$ cat src/rtl/shared_mem_arbiter.sv
// shared_mem_arbiter: NUM_PORTS requesters share one word-organised storage
// array through a single-access-per-cycle arbiter. Each accepted transfer is
// answered two edges later with a one-cycle rsp_valid pulse on its own port.
// Build option: define SHARED_MEM_FIXED_PRIO_EN for fixed lowest-index-wins
// priority (no pointer register); default is round-robin arbitration.
module shared_mem_arbiter #(
    parameter int NUM_PORTS  = 2,
    parameter int DATA_WIDTH = 32,
    parameter int ADDR_WIDTH = 32,
    parameter int NUM_BYTES  = 64
) (
    input  logic                             clk,
    input  logic                             reset,
    input  logic [NUM_PORTS-1:0]             req_valid,
    output logic [NUM_PORTS-1:0]             req_ready,
    input  logic [NUM_PORTS-1:0]             req_write,
    input  logic [NUM_PORTS*ADDR_WIDTH-1:0]  req_addr,
    input  logic [NUM_PORTS*DATA_WIDTH-1:0]  req_wdata,
    output logic [NUM_PORTS-1:0]             rsp_valid,
    output logic [NUM_PORTS*DATA_WIDTH-1:0]  rsp_rdata
);

    localparam int BYTES_PER_WORD = DATA_WIDTH / 8;
    localparam int OFF_W          = (BYTES_PER_WORD > 1) ? $clog2(BYTES_PER_WORD) : 0;
    localparam int WORDS          = NUM_BYTES / BYTES_PER_WORD;
    localparam int IDX_W          = (WORDS > 1) ? $clog2(WORDS) : 1;
    localparam int PORT_W         = (NUM_PORTS > 1) ? $clog2(NUM_PORTS) : 1;

    logic [NUM_PORTS-1:0]             grant;
    logic                             xfer;
    logic [PORT_W-1:0]                sel_port;
    logic                             sel_write;
    logic [ADDR_WIDTH-1:0]            sel_addr;
    logic [DATA_WIDTH-1:0]            sel_wdata;
    logic [ADDR_WIDTH-1:0]            word_addr;
    logic [IDX_W-1:0]                 widx;
    logic                             unused_addr;

    logic [DATA_WIDTH-1:0]            mem_q [WORDS];
    logic                             pend_vld_q;
    logic [PORT_W-1:0]                pend_port_q;
    logic [DATA_WIDTH-1:0]            pend_data_q;
    logic [NUM_PORTS-1:0]             rsp_valid_q, rsp_valid_d;
    logic [NUM_PORTS*DATA_WIDTH-1:0]  rsp_rdata_q, rsp_rdata_d;

`ifdef SHARED_MEM_FIXED_PRIO_EN
    // Fixed priority: the lowest-indexed valid port always wins.
    always_comb begin
        grant = '0;
        for (int i = NUM_PORTS - 1; i >= 0; i--) begin
            if (req_valid[i]) begin
                grant    = '0;
                grant[i] = 1'b1;
            end
        end
    end
`else
    logic [PORT_W-1:0] ptr_q, ptr_d;

    // Round-robin: search starts one past the last granted port.
    always_comb begin
        logic              found;
        logic [PORT_W-1:0] idx;
        grant = '0;
        found = 1'b0;
        idx   = '0;
        for (int k = 1; k <= NUM_PORTS; k++) begin
            idx = PORT_W'((int'(ptr_q) + k) % NUM_PORTS);
            if (!found && req_valid[idx]) begin
                grant[idx] = 1'b1;
                found      = 1'b1;
            end
        end
    end

    assign ptr_d = xfer ? sel_port : ptr_q;

    // Pointer remembers the last accepted port; reset makes port 0 win first.
    always_ff @(posedge clk or negedge reset) begin
        if (!reset) ptr_q <= PORT_W'(NUM_PORTS - 1);
        else        ptr_q <= ptr_d;
    end
`endif

    // No grant can leave the block while reset is held.
    assign req_ready = reset ? grant : '0;
    assign xfer      = |req_ready;

    // Route the winning port's command onto the single storage access path.
    always_comb begin
        sel_port  = '0;
        sel_write = 1'b0;
        sel_addr  = '0;
        sel_wdata = '0;
        for (int i = 0; i < NUM_PORTS; i++) begin
            if (grant[i]) begin
                sel_port  = PORT_W'(i);
                sel_write = req_write[i];
                sel_addr  = req_addr[i*ADDR_WIDTH +: ADDR_WIDTH];
                sel_wdata = req_wdata[i*DATA_WIDTH +: DATA_WIDTH];
            end
        end
    end

    // Byte-offset bits are dropped and address bits above the array wrap.
    assign word_addr   = sel_addr >> OFF_W;
    assign widx        = (WORDS > 1) ? word_addr[IDX_W-1:0] : '0;
    assign unused_addr = ^word_addr;

    // Storage array: writes land at the accepting edge.
    always_ff @(posedge clk or negedge reset) begin
        if (!reset) begin
            for (int w = 0; w < WORDS; w++) mem_q[w] <= '0;
        end else if (xfer && sel_write) begin
            mem_q[widx] <= sel_wdata;
        end
    end

    // Accepted transfer held one cycle; a reset here drops it unanswered.
    always_ff @(posedge clk or negedge reset) begin
        if (!reset) begin
            pend_vld_q  <= 1'b0;
            pend_port_q <= '0;
            pend_data_q <= '0;
        end else begin
            pend_vld_q  <= xfer;
            pend_port_q <= sel_port;
            pend_data_q <= sel_write ? sel_wdata : mem_q[widx];
        end
    end

    // Response next state: pulse the owning port, other slices keep their data.
    always_comb begin
        rsp_valid_d = '0;
        rsp_rdata_d = rsp_rdata_q;
        if (pend_vld_q) begin
            rsp_valid_d[pend_port_q] = 1'b1;
            rsp_rdata_d[pend_port_q*DATA_WIDTH +: DATA_WIDTH] = pend_data_q;
        end
    end

    // Registered response outputs.
    always_ff @(posedge clk or negedge reset) begin
        if (!reset) begin
            rsp_valid_q <= '0;
            rsp_rdata_q <= '0;
        end else begin
            rsp_valid_q <= rsp_valid_d;
            rsp_rdata_q <= rsp_rdata_d;
        end
    end

    assign rsp_valid = rsp_valid_q;
    assign rsp_rdata = rsp_rdata_q;

endmodule

$ cat config.mk
export PLATFORM = ihp-sg13g2
export DESIGN_NAME = shared_mem_arbiter
export DESIGN_NICKNAME = d
export VERILOG_FILES = /design/src/rtl/shared_mem_arbiter.sv
export SDC_FILE = /design/constraint.sdc
export NUM_CORES = 1
export LEC_CHECK = 0
export BUFFER_PORTS_ARGS = -buffer_cell sg13g2_buf_2
export CAP_MARGIN = 20
export CORE_UTILIZATION = 57
export DETAILED_ROUTE_END_ITERATION = 8
export PLACE_DENSITY = 0.79
export REMOVE_ABC_BUFFERS = 1
export SYNTH_ARGS = -nofsm -noshare
export SYNTH_HDL_FRONTEND = slang
export SYNTH_SLANG_ARGS = --single-unit
$ cat constraint.sdc
create_clock -name clk -period 2.9 [get_ports clk]
set_input_delay 0.58 -clock clk [delete_from_list [all_inputs] [get_ports clk]]
set_output_delay 0.58 -clock clk [all_outputs]
set_load 0.005 [all_outputs]
* Yosys cells after proc, flatten, opt, wreduce, memory -nomap -nowiden
Cells that the tools add are included.
** Cells by class
- Mux-type cells :: 30
- Reductions and logical operators :: 8
- Shifts and indexed selects :: 2
- Bitwise gates (word level) :: 2
- $add $sub $neg :: 3
- Order comparisons :: 8
** Operators by type and width (count)
- $bwmux 512 :: 1
- $mux 32 :: 6
- $bmux 32 s4 :: 1
- $demux 32 s4 :: 1
- $bwmux 64 :: 1
- $shift 32x34->64 const A :: 1
- $shiftx 32x34->64 :: 1
- $neg 6->34 :: 1
- $mux 6 :: 2
- $mux 1 :: 11
- $mux 2 :: 4
- $logic_and 1x1->1 :: 6
- $lt 1x2->1 const B :: 3
- $ge 5x5->1 const B :: 1
- $lt 5x1->1 const B :: 1
- $not 4->5 :: 1
- $demux 1 s1 :: 3
- $ge 1x1->1 const B :: 3
- $add 1x1->1 const B :: 2
- $or 2x2->2 :: 1
- $reduce_or 2->1 :: 1
- $logic_not 1->1 :: 1
** Word-level totals
- Output and inout port bits :: 68
- Input bits :: 134
- Word-level logic and storage cells :: 75
- Register bits :: 613

* Depth between registers and ports, before layout
- Depth after elaboration :: 16
- Mapped depth :: 14
- Mapped depth without buffers :: 7

* Worst setup path after synthesis
OpenSTA, ideal clock, no wires.
- Path kind :: input to register
- Start :: input port req_valid[0]
- End :: register pend_data_q[22]
- Cell stages on the path :: 10
- Data required time :: 2.770 ns
- Slack :: 1.079 ns
- Data arrival time :: 1.691 ns
- Library setup time :: 0.130 ns
- Path buffers :: 5
- Path through :: buf_16 > nand2b_2 > buf_8 > a22oi_1 > buf_2 > buf_4 > buf_4 > mux4_1 > a221oi_1 > a22oi_1
** On the way
- Word-level cells in the longest chain between the ends :: 13
- Elaborated cells on any way between the ends :: 21
- Those cells by class :: mux (17); bitwise (2); reduce/logical (2)
** RTL lines
- start, declared :: line 14 : input logic [NUM_PORTS-1:0] req_valid,
- $mux 1 (implied by the code) (2 in a row) :: line 69 : if (!found && req_valid[idx]) begin
- $mux 1 :: line 69
- $logic_not 1->1 :: line 69
- $logic_and 1x1->1 :: line 69
- $mux 2 (*) :: line 69
- $mux 6 (2 in a row) :: line 96 : if (grant[i]) begin
- $not 4->5 (implied by the code) :: line 128 : pend_data_q <= sel_write ? sel_wdata : mem_q[widx];
- $bmux 32 s4 :: line 128
- $mux 32 (implied by the code) (2 in a row) :: line 128
- $mux 32 (*) :: line 128
- end signal, assigned :: line 128
- end, declared :: line 42 : logic [DATA_WIDTH-1:0] pend_data_q;
Every way passes the cells marked *; elsewhere a longest branch is shown, timed or not. The select of a mux whose other input is x is not followed.
A chain may end at the register's enable or synchronous reset.

* Worst setup path in the final report
- Start :: input port req_valid[1]
- End :: register mem_q[103] (netlist bit)
** On the way
- Word-level cells in the longest chain between the ends :: 14
- Elaborated cells on any way between the ends :: 26
- Those cells by class :: order compare (2); mux (17); bitwise (2); reduce/logical (5)
** RTL lines
- $mux 1 (implied by the code) (2 in a row) :: line 69
- $mux 1 :: line 69
- $logic_not 1->1 :: line 69
- $logic_and 1x1->1 :: line 69
- $mux 2 (*) :: line 69
- $mux 6 (2 in a row) :: line 96
- $not 4->5 (implied by the code) :: line 115 : mem_q[widx] <= sel_wdata;
- $ge 5x5->1 (implied by the code) / $lt 5x1->1 (equally long branches) :: line 115
- $logic_and 1x1->1 (implied by the code) :: line 115
- $mux 32 (implied by the code) :: line 115
- $demux 32 s4 :: line 115
- $bwmux 512 :: line 115
- end signal, assigned by index :: line 115
- end, declared :: line 39 : logic [DATA_WIDTH-1:0] mem_q [WORDS];
Marked as above.

==> results <==
- In the synthesized netlist the dominant register cell turns out to be sg13g2_dfrbpq_1.
- The overall routing resource usage is 11.22%.
- For this run, the number of Yosys warnings is 1.
- The quantity of gates resized following cts is 0.
- The number of H-tree levels is 4.
- STA classifies the critical path endpoint as a flip-flop.
- The number of antenna diodes in the final layout is 0.
- The type of element launching the critical path is a primary input.
- The Metal3 routed wirelength is 43250 um.
- The tap cell count is 0.
- The post-synthesis area per instance is 21.58 um^2.
- The largest net degree at the start of global routing is 17.
- The sequential-to-total area share from yosys stat is 56.86%.
- The final number of hold-violating endpoints is 0.
- The synthesized design devotes to its leading area cell type 56.86% of total area.
- TritonCTS built the clock tree.
- The final weighted congestion in routability-driven placement is 0.5175.
- From synthesis to final layout, the design area changed by 9.241%.
- For this design, the sink count on the clock tree is 613.
- The worst max-slew margin expressed relative to the limit is 75.76%.
- The root buffer cell is sg13g2_buf_16.
- The max-fanout violation count is 1.
- The number of distinct library cells after synthesis is 31.
- The via count of the first global-routing pass is 20870.
- The total power after layout is 0.02557 W.
- The max-slew violation total from the final report is 0.
- Setup repair after global routing left no endpoint under its margin.
- The maximum clock skew at final layout is 11.14 ps.
- The net count of the finished layout is 3017.
- The number of flip-flops and latches in the synthesized netlist is 613.
- At the pin with the least slew margin, the transition time is 607.8 ps.
- The first-pass iteration count of the detailed router is 6.
- In this run the count of I/O pins placed on the die edge is 202.
- The die is 339.4 um wide.
- VDD sags by at most 0.01404 V.
- The critical path is of the primary input to flip-flop type.
- The violation count after the first detailed-routing iteration is 1345.
- The final reports fail on fanout limit.
- Dividing the detail-routed via count by the number of cells gives 7.151.
- After detailed routing, the average wire length per cell comes to 35.13 um.
- The total area inside the core boundary comes to 0.09188 mm^2.
- The die covers 0.1152 mm^2.
- Buffers inserted to repair hold after CTS numbered 0.
- The count of nets left with antenna violations once routing finished came out at 0.
- The clock insertion delay at the later pin of the skew report is 340 ps.
- Sorting the synthesized cells by area gives the leading types as sg13g2_dfrbpq_1 57%, sg13g2_o21ai_1 8.3%, sg13g2_mux2_1 6.1%.
- For this configuration, the core starts out at a cell density of 57.48%.
- The minimum setup slack in the final design is 433.8 ps.
- The number of setup buffers added after CTS is 0.
- Timing analysis after detailed placement gives a worst setup slack of 183.2 ps.
- STA puts the critical path data required time at 3100 ps.
- The clock buffer count from CTS is 94.
- After technology mapping, the gate count stands at 2447.
- The worst hold-check path type is flip-flop to flip-flop.
- Leaving out fill and tap cells, the most frequent cell in the layout is sg13g2_dfrbpq_1.
- Clock-pin slew was measured on the worst setup and hold paths at 20 ps.
- The worst path uses 85.04% of the clock period.
- The die is 339.4 um tall.
- The total routed wire length on the Metal2 layer is 53230 um.
- The flow ran to the end, but the final reports show violations.
- The routed wire length is 101300 um.
- The number of remaining DRC errors is 0.
- The power density normalized to cell area is 443.1 mW/mm^2.
- The routed length on Metal4 is 4762 um.
- Timing would allow up to 0.4055 GHz.
- The count of fill cells added during filler insertion is 4112.
- The shortest clock period the worst path allows after layout is 2466 ps.
- The final design utilization is 62.80%.
- The first global-routing pass estimated 154200 um of wire.
- In the layout the commonest cells are 613 x sg13g2_dfrbpq_1, 483 x sg13g2_o21ai_1, 364 x sg13g2_buf_1.
- The placed wire-length estimate is 74840 um.
- The fraction of final layout cells sized beyond drive strength 1 is 19.97%.
- In this run the register-to-register setup slack is 640 ps.
- The initial antenna violation count is 0.
- Summed over all layers, the global routing overflow is 0.
- The largest fanout on the critical path is 8.
- For this design the static power due to leakage is 2617 nW.
- Of all cell types, the one taking the most synthesized area is sg13g2_dfrbpq_1.
- The number of max-cap violations is 0.
- The count of standard-cell rows is 80.
- The sum of negative setup slack is 0 ps.
- Input and output buffers added on the ports amount to 145.
- The largest buffer count on any clock path is 3.
- The summed instance area of the synthesized netlist is 0.05282 mm^2.
- STA puts the critical path data arrival time at 2670 ps.
- The number of failing setup endpoints in the final timing report is 0.
- Summing over every cut layer, the via total after detailed routing is 20630.
==> flip-flops by register name, summed over array words and instances (netlist names) <==
| register | count |
|---|---|
| mem_q | 512 |
| pend_data_q | 32 |
| pend_port_q | 1 |
| pend_vld_q | 1 |
| ptr_q | 1 |
| rsp_rdata | 64 |
| rsp_valid | 2 |
==> power breakdown <==
| part | switching (W) | internal (W) |
|---|---|---|
| registers | 0.000745 | 0.0143 |
| logic | 0.00155 | 0.00162 |
| clock network | 0.00248 | 0.00488 |
==> critical path: stages <==
cell            delay [ps]
sg13g2_buf_2            80
sg13g2_buf_1           170
sg13g2_and2_1          130
sg13g2_buf_1           300
sg13g2_nand3_1         150
sg13g2_o21ai_1         250
sg13g2_and2_1          380
sg13g2_buf_8           170
sg13g2_buf_8            80
sg13g2_buf_1           170
sg13g2_buf_1           120
sg13g2_a21oi_1          70
==> through the flow <==
step           hold WS, ps  area, um^2  instances
2_1_floorplan        262.2       48110       2183
3_3_place_gp         270.4       53260       2785
3_5_place_dp         274.6       53270       2787
4_1_cts              281.2       57700       2885
5_1_grt              289.1       57700       2885
6_report             279.8       57700       2885
==> synthesized netlist by cell type (2+ instances only) <==
library cell,count
sg13g2_or2_1,2
sg13g2_a21oi_1,71
sg13g2_and2_1,8
sg13g2_mux4_1,69
sg13g2_nor2_1,33
sg13g2_nand2_2,233
sg13g2_nand2_1,305
sg13g2_buf_4,66
sg13g2_nor4_2,2
sg13g2_nand2b_1,2
sg13g2_and4_1,3
sg13g2_dfrbpq_1,613
sg13g2_nand4_1,3
sg13g2_buf_16,50
sg13g2_a221oi_1,16
sg13g2_nand3_1,10
sg13g2_o21ai_1,483
sg13g2_and3_1,24
sg13g2_mux2_1,178
sg13g2_buf_1,61
sg13g2_buf_2,70
sg13g2_inv_1,9
sg13g2_buf_8,17
sg13g2_a21o_1,2
sg13g2_a22oi_1,111
==> final timing paths <==
path	startpoint	to	cells after the start
setup / recovery	req_valid[1]	mem_q[103]	12
hold / removal	mem_q[349]	mem_q[349]	2
setup reg to reg	ptr_q	mem_q[103]	11
hold reg to reg	mem_q[349]	mem_q[349]	2
max in group asynchronous	reset	mem_q[423]	7
min in group asynchronous	reset	mem_q[283]	2
==> routing by layer <==
layer   share of wire, %  track usage (%)  vias up
Metal3                43            17.25      678
Metal4               4.7           0.3844       12
Metal1                 -                -    10010
Metal5             0.095                0        -
Metal2                53            28.35     9928
==> cell families after synthesis <==
group / after synthesis / share of synthesized area (%)
AO/OA/AOI/OAI: 683 / 12.28
buffers and inverters: 273 / 9.001
flip-flops: 613 / 56.86
multiplexers: 247 / 11.09
AND/OR/NAND/NOR: 631 / 10.76
==> area by class of cell <==
class	instances	area, um^2	share of cell area [%]
Multi-Input combinational cell	1561	18030	31.25
Inverter	9	48.99	0.08491
Timing Repair Buffer	604	5162	8.947
Sequential cell	613	30030	52.05
Clock buffer	98	4424	7.667
(Power assumes the default switching activity.)
